`src/rtl/event_stream_reader.sv`:
```
// event_stream_reader
//   Drains a byte-wide, non-FWFT stream FIFO (VALID one cycle after RDEN),
//   buffers the bytes in a small skid buffer and emits tagged 16-bit words
//   (segment, DRS channel, start/end of event) over a ready/valid handshake.
//   Event byte layout: 32 B header, 8 x 2 B flag, 8 x 2 B stopcell,
//   8 x 4*D B DRS4 data, with channel order 0,2,4,6,1,3,5,7 in each segment.
//   Optional build macro: ESR_STRIP_HDR_EN -- header words are consumed
//   silently and TX_SOF moves to the channel-0 flag word.
module event_stream_reader #(
  parameter int SKID_DEPTH = 4
) (
  input  logic        CLK,
  input  logic        RST,
  input  logic [12:0] DRS_READDEPTH,
  output logic        SFIFO_RDCLK,
  output logic        SFIFO_RDEN,
  input  logic [7:0]  SFIFO_DOUT,
  input  logic        SFIFO_EMPTY,
  input  logic        SFIFO_VALID,
  output logic [15:0] TX_DATA,
  output logic        TX_VALID,
  input  logic        TX_READY,
  output logic [1:0]  TX_SEG,
  output logic [2:0]  TX_CH,
  output logic        TX_SOF,
  output logic        TX_EOF,
  output logic [31:0] EVT_COUNT,
  output logic        FRAME_ERR
);

  localparam int PW = (SKID_DEPTH > 1) ? $clog2(SKID_DEPTH) : 1;
  localparam int CW = $clog2(SKID_DEPTH + 1);

  typedef enum logic [1:0] {
    ST_HDR  = 2'd0,
    ST_FLAG = 2'd1,
    ST_STOP = 2'd2,
    ST_DATA = 2'd3
  } state_t;

  // DRS channel order used inside every per-channel segment
  function automatic logic [2:0] ch_order(input logic [2:0] idx);
    logic [2:0] ch;
    case (idx)
      3'd0:    ch = 3'd0;
      3'd1:    ch = 3'd2;
      3'd2:    ch = 3'd4;
      3'd3:    ch = 3'd6;
      3'd4:    ch = 3'd1;
      3'd5:    ch = 3'd3;
      3'd6:    ch = 3'd5;
      3'd7:    ch = 3'd7;
      default: ch = 3'd0;
    endcase
    return ch;
  endfunction

  // Circular pointer increment for the skid buffer
  function automatic logic [PW-1:0] ptr_inc(input logic [PW-1:0] p);
    return (p == PW'(SKID_DEPTH - 1)) ? '0 : p + PW'(1);
  endfunction

  // Skid buffer and read bookkeeping
  logic [7:0]    skid_mem [SKID_DEPTH];
  logic [PW-1:0] wr_ptr;
  logic [PW-1:0] rd_ptr;
  logic [PW-1:0] rd_ptr_n1;
  logic [CW-1:0] skid_count;
  logic [CW-1:0] outstanding;
  logic [CW:0]   issue_sum;
  logic          pop;
  logic          push;
  logic          valid_dec;

  // Parser state
  state_t      state;
  state_t      state_nxt;
  logic [13:0] word_cnt;
  logic [13:0] word_cnt_nxt;
  logic [2:0]  ch_idx;
  logic [2:0]  ch_idx_nxt;
  logic [12:0] depth;
  logic [13:0] data_last;

  // Tags for the word being popped this cycle
  logic [1:0]  pair_seg;
  logic [2:0]  pair_ch;
  logic        pair_sof;
  logic        pair_eof;
  logic        pair_emit;

  assign SFIFO_RDCLK = CLK;
  assign rd_ptr_n1   = ptr_inc(rd_ptr);
  // Reads in flight + bytes held + the read issued right now must stay below
  // the skid capacity so every returning byte has a slot.
  assign issue_sum   = {1'b0, outstanding} + {1'b0, skid_count}
                     + {{CW{1'b0}}, SFIFO_RDEN};
  // A pair moves into the output register when the register is empty or
  // its current word is being taken this cycle.
  assign pop         = (skid_count >= CW'(2)) & (~TX_VALID | TX_READY);
  assign push        = SFIFO_VALID & ((skid_count < CW'(SKID_DEPTH)) | pop);
  assign valid_dec   = SFIFO_VALID & (outstanding != '0);
  // Last word index of a data channel: 2*D - 1 (14 bits hold D = 8191)
  assign data_last   = {depth, 1'b0} - 14'd1;

  // Read issue, outstanding-read tracking, skid occupancy and framing check
  always_ff @(posedge CLK) begin
    if (RST) begin
      SFIFO_RDEN  <= 1'b0;
      outstanding <= '0;
      skid_count  <= '0;
      wr_ptr      <= '0;
      rd_ptr      <= '0;
      FRAME_ERR   <= 1'b0;
    end else begin
      SFIFO_RDEN  <= ~SFIFO_EMPTY & (issue_sum < (CW+1)'(SKID_DEPTH));
      outstanding <= outstanding + {{(CW-1){1'b0}}, SFIFO_RDEN}
                                 - {{(CW-1){1'b0}}, valid_dec};
      skid_count  <= skid_count + {{(CW-1){1'b0}}, push}
                                - {{(CW-2){1'b0}}, pop, 1'b0};
      if (push) begin
        wr_ptr <= ptr_inc(wr_ptr);
      end
      if (pop) begin
        rd_ptr <= ptr_inc(rd_ptr_n1);
      end
      if (SFIFO_VALID && (outstanding == '0)) begin
        FRAME_ERR <= 1'b1;
      end
    end
  end

  // Skid storage: bytes are written in arrival order, no reset needed
  always_ff @(posedge CLK) begin
    if (push) begin
      skid_mem[wr_ptr] <= SFIFO_DOUT;
    end
  end

  // Parser state register and readout-depth latch (taken at header word 0)
  always_ff @(posedge CLK) begin
    if (RST) begin
      state    <= ST_HDR;
      word_cnt <= 14'd0;
      ch_idx   <= 3'd0;
      depth    <= 13'd0;
    end else begin
      state    <= state_nxt;
      word_cnt <= word_cnt_nxt;
      ch_idx   <= ch_idx_nxt;
      if (pop && (state == ST_HDR) && (word_cnt == 14'd0)) begin
        depth <= DRS_READDEPTH;
      end
    end
  end

  // Parser next state and tags of the word popped this cycle
  always_comb begin
    state_nxt    = state;
    word_cnt_nxt = word_cnt;
    ch_idx_nxt   = ch_idx;
    pair_seg     = state;
    pair_ch      = 3'd0;
    pair_sof     = 1'b0;
    pair_eof     = 1'b0;
    pair_emit    = 1'b1;
    case (state)
      ST_HDR: begin
`ifdef ESR_STRIP_HDR_EN
        pair_emit = 1'b0;
        pair_sof  = 1'b0;
`else
        pair_emit = 1'b1;
        pair_sof  = (word_cnt == 14'd0);
`endif
        if (pop) begin
          if (word_cnt == 14'd15) begin
            state_nxt    = ST_FLAG;
            word_cnt_nxt = 14'd0;
          end else begin
            word_cnt_nxt = word_cnt + 14'd1;
          end
        end else begin
          word_cnt_nxt = word_cnt;
        end
      end
      ST_FLAG: begin
        pair_ch = ch_order(ch_idx);
`ifdef ESR_STRIP_HDR_EN
        pair_sof = (ch_idx == 3'd0);
`else
        pair_sof = 1'b0;
`endif
        if (pop) begin
          if (ch_idx == 3'd7) begin
            state_nxt  = ST_STOP;
            ch_idx_nxt = 3'd0;
          end else begin
            ch_idx_nxt = ch_idx + 3'd1;
          end
        end else begin
          ch_idx_nxt = ch_idx;
        end
      end
      ST_STOP: begin
        pair_ch  = ch_order(ch_idx);
        // With zero depth the event ends on the last stopcell word
        pair_eof = (ch_idx == 3'd7) && (depth == 13'd0);
        if (pop) begin
          if (ch_idx == 3'd7) begin
            ch_idx_nxt = 3'd0;
            state_nxt  = (depth == 13'd0) ? ST_HDR : ST_DATA;
          end else begin
            ch_idx_nxt = ch_idx + 3'd1;
          end
        end else begin
          ch_idx_nxt = ch_idx;
        end
      end
      ST_DATA: begin
        pair_ch  = ch_order(ch_idx);
        pair_eof = (ch_idx == 3'd7) && (word_cnt == data_last);
        if (pop) begin
          if (word_cnt == data_last) begin
            word_cnt_nxt = 14'd0;
            if (ch_idx == 3'd7) begin
              state_nxt  = ST_HDR;
              ch_idx_nxt = 3'd0;
            end else begin
              ch_idx_nxt = ch_idx + 3'd1;
            end
          end else begin
            word_cnt_nxt = word_cnt + 14'd1;
          end
        end else begin
          word_cnt_nxt = word_cnt;
        end
      end
      default: begin
        state_nxt    = ST_HDR;
        word_cnt_nxt = 14'd0;
        ch_idx_nxt   = 3'd0;
      end
    endcase
  end

  // Output word register: loads a popped pair, holds while stalled
  always_ff @(posedge CLK) begin
    if (RST) begin
      TX_DATA  <= 16'd0;
      TX_VALID <= 1'b0;
      TX_SEG   <= 2'd0;
      TX_CH    <= 3'd0;
      TX_SOF   <= 1'b0;
      TX_EOF   <= 1'b0;
    end else if (pop && pair_emit) begin
      TX_DATA  <= {skid_mem[rd_ptr], skid_mem[rd_ptr_n1]};
      TX_VALID <= 1'b1;
      TX_SEG   <= pair_seg;
      TX_CH    <= pair_ch;
      TX_SOF   <= pair_sof;
      TX_EOF   <= pair_eof;
    end else if (TX_READY) begin
      TX_VALID <= 1'b0;
      TX_SOF   <= 1'b0;
      TX_EOF   <= 1'b0;
    end
  end

  // Completed-event counter, stepped when the EOF word is accepted
  always_ff @(posedge CLK) begin
    if (RST) begin
      EVT_COUNT <= 32'd0;
    end else if (TX_VALID && TX_READY && TX_EOF) begin
      EVT_COUNT <= EVT_COUNT + 32'd1;
    end
  end

endmodule
```
`config.mk`:
```
export PLATFORM = asap7
export DESIGN_NAME = event_stream_reader
export DESIGN_NICKNAME = d
export VERILOG_FILES = /design/src/rtl/event_stream_reader.sv
export SDC_FILE = /design/constraint.sdc
export NUM_CORES = 1
export LEC_CHECK = 0
export BUFFER_PORTS_ARGS = -buffer_cell BUFx2_ASAP7_75t_R
export CORE_ASPECT_RATIO = 0.7
export CORE_MARGIN = 2
export CORE_UTILIZATION = 40
export CORNER = BC
export DETAILED_ROUTE_END_ITERATION = 8
export HOLD_SLACK_MARGIN = 2.0
export PLACE_DENSITY_LB_ADDON = 0.2
export REMOVE_ABC_BUFFERS = 1
export SYNTH_ARGS = -nofsm -noshare
export SYNTH_HDL_FRONTEND = slang
export SYNTH_SLANG_ARGS = --single-unit
```
`constraint.sdc`:
```
# times in ps, capacitances in fF
create_clock -name CLK -period 310 [get_ports CLK]
set_clock_uncertainty 15 [all_clocks]
set_input_delay 77.5 -clock CLK [delete_from_list [all_inputs] [get_ports CLK]]
set_output_delay 77.5 -clock CLK [all_outputs]
set_load 3 [all_outputs]
```
==> impl_metrics.env, run 1 <==
export IMPL_num_rows=46
export IMPL_fill_cells=1098
export IMPL_ant_nets=0
export IMPL_endpoint_kind="output port"
export IMPL_post_route_drc_count=0
export IMPL_tritoncts="built"
export IMPL_final_cells=896
export IMPL_wl_m3_um=802
export IMPL_reg2reg_to="word_cnt[9]"
export IMPL_dp_cells=866
export IMPL_maxCapViolations=0
export IMPL_drt_pass1_iterations=6
export IMPL_critPathMaxStageDelay_ps=25
export IMPL_grt_total_usage=0.0619
export IMPL_grt_ovfl_total=0
export IMPL_reg2reg_slack_ps=19
export IMPL_design_area_um2=106
export IMPL_rr_startpoint="depth[3]"
export IMPL_final_util=0.472
export IMPL_worst_ep_arrival_time_ps=208
export IMPL_ys_types=34
export IMPL_clk_path_buf_depth=2
export IMPL_area_growth_pct=14.3
export IMPL_yosys_area_top_type="DFFHQNx1"
export IMPL_path_class="clk -> out"
export IMPL_grt_pass1_wl_mm=2.97
export IMPL_die_area_um2=373
export IMPL_whs_path_depth=1
export IMPL_yosys_warnings=1
export IMPL_start_util=0.413
export IMPL_routed_wl_m4_um=160
export IMPL_outcome="finished, final reports clean"
export IMPL_power_total_mw=1.77
export IMPL_min_to="TX_DATA[2]"
export IMPL_ir_worst_vdd_v=0.00514
export IMPL_cts_root_buf="BUFx4"
export IMPL_syn_avg_cell_area_um2=0.133
export IMPL_cts_hold_buffers=0
export IMPL_gp_congestion=0.555
export IMPL_hold_path_class="reg -> reg"
export IMPL_setup_violations=0
export IMPL_htree_levels=4
export IMPL_io_pins=85
export IMPL_chipWidth_um=22.2
export IMPL_syn_inst=699
export IMPL_crit_slowest_cell="BUFx2"
export IMPL_via_per_inst=6.95
export IMPL_grt_pass1_vias=5804
export IMPL_io_buffers=84
export IMPL_drive_above_1_share=0.379
export IMPL_ys_ff_latch=134
export IMPL_dr_total_vias=6230
export IMPL_powerDensity_mw_per_mm2=16600
export IMPL_crit_required_ps=218
export IMPL_start_kind="clock port"
export IMPL_yosysTopAreaCellShare=0.420
export IMPL_hold_violations=0
export IMPL_crit_fanout=25
export IMPL_drv_slew=0
export IMPL_core_area_um2=225
export IMPL_synth_seq_area_share=0.420
export IMPL_synth_area_um2=93.1
export IMPL_rsz0062_at_grt="false"
export IMPL_drtIter0Drc=116
export IMPL_cts_made_buffers=17
export IMPL_tightest_slew_ps=86.7
export IMPL_p_leak_nw=70.5
export IMPL_clk_latency_ps=53
export IMPL_clkTransAtPathRegs_ps=11
export IMPL_grt_start_max_net_pins=47
export IMPL_relSlewSlack=0.729
export IMPL_totalWireLength_mm=1.85
export IMPL_dp_hpwl_mm=1.35
export IMPL_place_area_um2=102
export IMPL_startpoint="CLK"
export IMPL_fin_nets=820
export IMPL_rr_worst_depth=7
export IMPL_critical_path_top_delay_family="buffers and inverters"
export IMPL_crit_chain="BUFx6f, BUFx2"
export IMPL_synthTopCellsByArea="DFFHQNx1 42%, XNOR2x2 5.3%, NOR2x1 5.0%"
export IMPL_die_y_um=16.8
export IMPL_wl_m2_um=839
export IMPL_wire_per_inst_um=2.06
export IMPL_critPathBufInv=2
export IMPL_hold_start="TX_DATA[2]"
export IMPL_antenna_cells=0
==> timing repair <==
action | 4_1_cts | 5_1_grt
setup buffers | 0 | 1
gates resized for setup | 2 | 1
pin swaps | 0 | 1
endpoints found under the hold margin | 0 | 0
setup endpoints to repair | 1 | 4
==> cell usage in the layout (no fill, tap or decap), types with 2 or more instances in the layout <==
master    synthesis  final
AOI21x1           5      5
NOR3x1            2      2
AND2x2           29     29
OA211x2          38     38
NAND2x1          33     33
BUFx3             1     31
OR4x1            12     12
BUFx2            38     91
AND4x1           20     19
NOR2x1           53     53
BUFx4f            2      2
AO21x1           42     42
DFFHQNx1        134    134
OR5x1             7      7
OAI21x1          14     14
INVx1            82     82
NAND3x1           3      3
XNOR2x2          31     31
OR2x2            31     31
BUFx6f            1      4
XOR2x2           14     14
BUFx12            0      2
AND3x1           38     38
AOI211x1         18     18
BUFx10            0     15
MAJx2             2      2
INVx3             0      2
AND5x1            3      3
AOI221x1          2      2
OA21x2           10     10
AO221x1           2      2
OR3x1            27     27
==> cell families (layout without fill, tap and decap cells) <==
kind of cell | after synthesis | count (layout) | synth area share
and+or+nand+nor | 259 | 259 | 0.256
AOI/OAI and AO/OA | 134 | 134 | 0.168
DFF | 134 | 134 | 0.420
buffers and inverters | 124 | 229 | 0.0733
xor gates and xnor gates | 45 | 45 | 0.0776
adders and majority gates | 3 | 3 | 0.00501
==> cell usage after synthesis, drive strengths merged <==
cell    count
AND5        3
NOR2       53
DFFHQN    134
AND2       29
AOI211     18
AND4       20
NAND2      33
OAI21      14
OR5         7
AO221       2
AO21       42
AND3       39
OR3        27
OR2        31
OA211      38
AOI21       5
NOR3        2
AO32        1
FA          1
NAND3       3
XOR2       14
AO211       1
XNOR2      31
OA21       10
MAJ         2
INV        82
OR4        12
AO22        1
BUF        42
AOI221      2
==> worst max-delay path by stage <==
| stage | endpoint | cells past startpoint |
|---|---|---|
| 3_3_place_gp | word_cnt[13] | 8 |
| 5_1_grt | SFIFO_RDCLK | 2 |
| 3_5_place_dp | word_cnt[13] | 8 |
| 6_report | SFIFO_RDCLK | 2 |
| 2_1_floorplan | depth[0] | 4 |
| 4_1_cts | word_cnt[9] | 7 |
==> registers in the layout, indices dropped and copies added (netlist names), 2 cells and up, named ones only <==
| signal | cells |
|---|---|
| wr_ptr | 2 |
| TX_DATA | 16 |
| TX_CH | 3 |
| TX_SEG | 2 |
| word_cnt | 14 |
| skid_mem | 32 |
| outstanding | 3 |
| ch_idx | 3 |
| skid_count | 3 |
| pair_seg | 2 |
| EVT_COUNT | 32 |
| depth | 13 |
==> power breakdown <==
part	leakage, nW	internal [mW]	switching (mW)
clock network	4.14	0.383	0.255
registers	21.7	0.779	0.0535
logic	44.7	0.172	0.125
total	70.5	1.33	0.433
==> per-stage QoR <==
| step | setup TNS (ps) | hold slack, ps | setup slack, ps |
|---|---|---|---|
| floorplan | -127 | 23.8 | -9.21 |
| global placement | 0 | 25.1 | 9.69 |
| detailed placement | 0 | 25.2 | 8.16 |
| CTS | 0 | 25.9 | 5.53 |
| global route | 0 | 24.0 | 4.21 |
| finish | 0 | 25.4 | 9.24 |
==> routing by layer <==
layer / track usage / share of wire / vias to the layer above
M7: 0 / 0 / -
M5: 0.00916 / 0.023 / 0
M6: 0 / 0 / 0
M4: 0.0171 / 0.087 / 49
M2: 0.158 / 0.45 / 3341
M1: - / - / 2537
M3: 0.116 / 0.43 / 303
==> cell type report <==
class / instances / area (um2) / share of cell area
clock buffers: 28 / 4.49 / 0.0422
repair buffers: 117 / 9.20 / 0.0865
multi-input cells: 441 / 47.2 / 0.444
clock inverters: 2 / 0.146 / 0.00137
inverters: 82 / 3.59 / 0.0337
flip-flops and latches: 134 / 39.1 / 0.367
well taps: 92 / 2.68 / 0.0252
Note: power is estimated with default switching activity, not from simulation.
==> run 2, diff against run 1 <==
--- a/config.mk
+++ b/config.mk
@@ -13,6 +13,7 @@
 export DETAILED_ROUTE_END_ITERATION = 8
 export HOLD_SLACK_MARGIN = 2.0
 export PLACE_DENSITY_LB_ADDON = 0.2
+export RECOVER_POWER = 25
 export REMOVE_ABC_BUFFERS = 1
 export SYNTH_ARGS = -nofsm -noshare
 export SYNTH_HDL_FRONTEND = slang
==> run 2 against run 1 <==
Net effect:
- final cell count unchanged
- sequential power about the same
- core utilization decreased by 0.13 points
- global-route usage unchanged
- combinational power about the same
- clock power about the same
- setup slack got worse by 1.9 ps
- hold slack improved by 0.13 ps
- largest power group unchanged
==> impl_metrics.env, run 2 (synthesis gave the netlist of run 1 again) <==
export IMPL_cts_root_buf="BUFx4"
export IMPL_relSlewSlack=0.625
export IMPL_grt_start_max_net_pins=47
export IMPL_die_y_um=16.8
export IMPL_grt_pass1_wl_mm=2.97
export IMPL_p_leak_nw=69.8
export IMPL_wire_per_inst_um=2.05
export IMPL_worst_ep_arrival_time_ps=210
export IMPL_crit_required_ps=218
export IMPL_tritoncts="built"
export IMPL_clk_path_buf_depth=2
export IMPL_hold_path_class="reg -> reg"
export IMPL_cts_made_buffers=17
export IMPL_grt_pass1_vias=5804
export IMPL_ant_nets=0
export IMPL_hold_slack_ps=25.5
export IMPL_wl_m3_um=805
export IMPL_totalWireLength_mm=1.84
export IMPL_start_kind="clock port"
export IMPL_final_common_cell="DFFHQNx1"
export IMPL_critical_path_top_delay_family="buffers and inverters"
export IMPL_crit_chain="BUFx6f, BUFx2"
export IMPL_setup_violations=0
export IMPL_area_growth_pct=14.0
export IMPL_fin_tns_setup_ps=0
export IMPL_htree_levels=4
export IMPL_crit_slowest_cell="BUFx2"
export IMPL_cts_hold_buffers=0
export IMPL_core_area_um2=225
export IMPL_drive_above_1_share=0.379
export IMPL_rr_worst_depth=7
export IMPL_grt_ovfl_total=0
export IMPL_die_area_um2=373
export IMPL_start_util=0.413
export IMPL_path_class="clk -> out"
export IMPL_drt_pass1_iterations=4
export IMPL_critPathMaxStageDelay_ps=26
export IMPL_place_area_um2=102
export IMPL_most_common_layout_cells="134 x DFFHQNx1, 103 x BUFx2, 82 x INVx1"
export IMPL_hold_violations=0
export IMPL_fin_nets=820
export IMPL_io_pins=85
export IMPL_clk_latency_ps=55
export IMPL_ir_worst_vdd_v=0.00526
export IMPL_chipWidth_um=22.2
export IMPL_via_per_inst=6.94
export IMPL_num_rows=46
export IMPL_path_depth=2
export IMPL_drv_slew=0
export IMPL_antenna_cells=0
export IMPL_critPathBufInv=2
export IMPL_post_route_drc_count=0
export IMPL_routed_wl_m4_um=155
export IMPL_grt_total_usage=0.0619
export IMPL_tightest_slew_ps=120
export IMPL_design_area_um2=106
export IMPL_clkTransAtPathRegs_ps=11
export IMPL_gp_congestion=0.555
export IMPL_dp_hpwl_mm=1.35
export IMPL_endpoint_kind="output port"
export IMPL_io_buffers=84
export IMPL_crit_fanout=25
export IMPL_powerDensity_mw_per_mm2=16600
export IMPL_whs_path_depth=1
export IMPL_drtIter0Drc=142
export IMPL_rsz0062_at_grt="false"
export IMPL_reg_top3="EVT_COUNT (32), skid_mem (32), TX_DATA (16)"
export IMPL_wl_m2_um=836
export IMPL_dr_total_vias=6217
export IMPL_power_total_mw=1.77
export IMPL_maxCapViolations=0
export IMPL_final_util=0.471
export IMPL_outcome="finished, final reports clean"
[run 2: cell count changes in the layout (fill, tap and decap cells not counted)]
cell	previous run	this run
BUFx6f	4	2
BUFx3	31	21
BUFx2	91	103
[run 2: timing repair]
item	CTS	global route
pin swaps	0	1
gates resized for setup	2	1
setup buffers	0	1
gates cloned	0	0
endpoints found under the setup margin	1	4
[run 2: report_power, final]
group	switching (mW)	internal [mW]	total [mW]
clock	0.254	0.383	0.637
combinational	0.125	0.171	0.296
sequential	0.0535	0.779	0.833
[run 2: per-layer routing]
| layer | part of all wire | up-vias | track usage |
|---|---|---|---|
| M1 | - | 2537 | - |
| M2 | 0.45 | 3352 | 0.158 |
| M3 | 0.44 | 279 | 0.116 |
| M4 | 0.084 | 49 | 0.0171 |
| M5 | 0.023 | 0 | 0.00916 |
| M6 | 0 | 0 | 0 |
| M7 | 0 | - | 0 |
[run 2: cell type report]
class                   instances  area (um2)
clock buffers                  28        4.49
clock inverters                 2       0.146
fillers                      1102         119
inverters                      82        3.59
multi-input cells             441        47.2
flip-flops and latches        134        39.1
well taps                      92        2.68
repair buffers                117        8.91
[run 2: final timing paths]
check,from,slack [ps],to
worst min register to register,TX_DATA[2],26,TX_DATA[2]
worst max register to register,depth[3],18,word_cnt[9]
worst max-delay path,CLK,7,SFIFO_RDCLK
worst min-delay path,TX_DATA[2],26,TX_DATA[2]
[run 2: through the flow]
step	setup slack (ps)	std cells
2_1_floorplan	-9.21	657
3_3_place_gp	9.69	866
3_5_place_dp	8.16	866
4_1_cts	5.53	895
5_1_grt	4.21	896
6_report	7.38	896
==> run 3, diff against run 2 <==
--- a/config.mk
+++ b/config.mk
@@ -14,7 +14,6 @@
 export HOLD_SLACK_MARGIN = 2.0
 export PLACE_DENSITY_LB_ADDON = 0.2
 export RECOVER_POWER = 25
-export REMOVE_ABC_BUFFERS = 1
 export SYNTH_ARGS = -nofsm -noshare
 export SYNTH_HDL_FRONTEND = slang
 export SYNTH_SLANG_ARGS = --single-unit
==> run 3 against run 2 <==
Net effect:
- first-iteration DRC count grew 28%
- final cell count fell by 0.11%
- die area stayed put
- combinational power about the same
- core utilization up 0.68 points
- highest routed layer unchanged
==> impl_metrics.env, run 3 (synthesis gave the netlist of run 1 again) <==
export IMPL_outcome="finished, final reports clean"
export IMPL_critical_path_top_delay_family="buffers and inverters"
export IMPL_area_growth_pct=15.6
export IMPL_post_route_drc_count=0
export IMPL_core_area_um2=225
export IMPL_drtIter0Drc=182
export IMPL_grt_total_usage=0.0624
export IMPL_dp_hpwl_mm=1.41
export IMPL_htree_levels=4
export IMPL_p_comb_frac=0.152
export IMPL_p_sw_uw=483
export IMPL_reg_top3="EVT_COUNT (32), skid_mem (32), TX_DATA (16)"
export IMPL_final_setup_worst_slack_ps=12.3
export IMPL_cts_made_buffers=17
export IMPL_path_class="clk -> out"
export IMPL_internal_power_mw=1.46
export IMPL_endpoint_kind="output port"
export IMPL_clk_latency_ps=52
export IMPL_grt_pass1_vias=5837
export IMPL_switching_share=0.249
export IMPL_io_pins=85
export IMPL_powerDensity_mw_per_mm2=18100
export IMPL_fill_cells=1105
export IMPL_crit_required_ps=218
export IMPL_gp_congestion=0.559
export IMPL_fin_nets=817
export IMPL_crit_fanout=24
export IMPL_chipWidth_um=22.2
export IMPL_relSlewSlack=0.683
export IMPL_tritoncts="built"
export IMPL_seq_area_um2=39.1
export IMPL_io_buffers=84
export IMPL_critPathBufInv=2
export IMPL_most_common_layout_cells="134 x DFFHQNx1, 91 x BUFx2, 82 x INVx1"
export IMPL_via_per_inst=6.99
export IMPL_drive_above_1_share=0.377
export IMPL_drv_slew=0
export IMPL_hold_slack_ps=25.6
export IMPL_rsz0062_at_grt="false"
export IMPL_crit_slowest_cell="BUFx2"
export IMPL_ant_nets=0
export IMPL_p_clk_frac=0.419
export IMPL_final_common_cell="DFFHQNx1"
export IMPL_tightest_slew_ps=101
export IMPL_cts_root_buf="BUFx4"
export IMPL_start_util=0.413
export IMPL_syn_nets=726
export IMPL_worst_ep_arrival_time_ps=205
export IMPL_dr_total_vias=6260
export IMPL_grt_ovfl_total=0
export IMPL_start_kind="clock port"
export IMPL_crit_chain="BUFx10, BUFx2"
export IMPL_hold_path_class="reg -> reg"
export IMPL_drt_pass1_iterations=3
export IMPL_hold_violations=0
export IMPL_num_rows=46
export IMPL_setup_violations=0
export IMPL_maxCapViolations=0
export IMPL_clk_path_buf_depth=2
export IMPL_antenna_cells=0
export IMPL_pwr_share_seq=0.429
export IMPL_p_leak_nw=71.2
export IMPL_die_y_um=16.8
export IMPL_dp_cells=864
export IMPL_grt_start_max_net_pins=36
export IMPL_critPathMaxStageDelay_ps=23
export IMPL_die_area_um2=373
export IMPL_totalWireLength_mm=1.88
export IMPL_clkTransAtPathRegs_ps=11
export IMPL_multi_input_area_um2=47.2
export IMPL_final_util=0.477
export IMPL_ir_worst_vdd_v=0.00716
export IMPL_wire_per_inst_um=2.10
export IMPL_final_cells=895
export IMPL_pre_cts_slack_ps=-1.83
export IMPL_grt_pass1_wl_mm=2.99
[run 3: changes by cell type in the layout (fill, tap and decap cells not counted), sizes merged]
cell     delta
BUF         -7
INV         +5
CKINVDC     +1
[run 3: what timing repair did]
item,4_1_cts,5_1_grt
setup buffers,0,0
setup endpoints to repair,1,0
hold buffers,0,0
gates resized for setup,3,0
[run 3: path summary, 6_finish.rpt]
kind                    start           to  slack [ps]  cells after the start
hold / removal    TX_DATA[11]  TX_DATA[11]          26                      1
setup reg to reg     depth[4]  word_cnt[1]          23                      7
setup / recovery          CLK  SFIFO_RDCLK          12                      2
hold reg to reg   TX_DATA[11]  TX_DATA[11]          26                      1
[run 3: cell type report]
class / count / share of cell area
clock buffers: 24 / 0.0505
clock inverters: 8 / 0.00922
inverters: 82 / 0.0333
multi-input cells: 441 / 0.438
flip-flops and latches: 134 / 0.363
well taps: 92 / 0.0249
repair buffers: 114 / 0.0805
[run 3: metal layers]
| metal | wire length, um | vias up | global-route usage |
|---|---|---|---|
| M2 | 865 | 3388 | 0.162 |
| M1 | - | 2533 | - |
| M3 | 827 | 288 | 0.116 |
| M6 | 0 | 0 | 0 |
| M5 | 35 | 0 | 0.00765 |
| M7 | 0 | - | 0 |
| M4 | 151 | 51 | 0.0165 |
[run 3: stage by stage]
stage	instance area, um2	power, mW	setup TNS [ps]
floorplan	93.0	1.12	0
global placement	102	1.16	-0.00538
detailed placement	102	1.16	-1.83
CTS	108	1.96	0
global route	108	1.99	0
finish	108	1.94	0
[run 3: power groups by stage]
stage | Sequential (mW) | Clock [mW] | Combinational [mW]
floorplan | 0.848 | 0.0102 | 0.261
global placement | 0.852 | 0.0102 | 0.293
detailed placement | 0.853 | 0.0102 | 0.297
CTS | 0.833 | 0.824 | 0.299
global route | 0.837 | 0.841 | 0.310
finish | 0.833 | 0.815 | 0.295
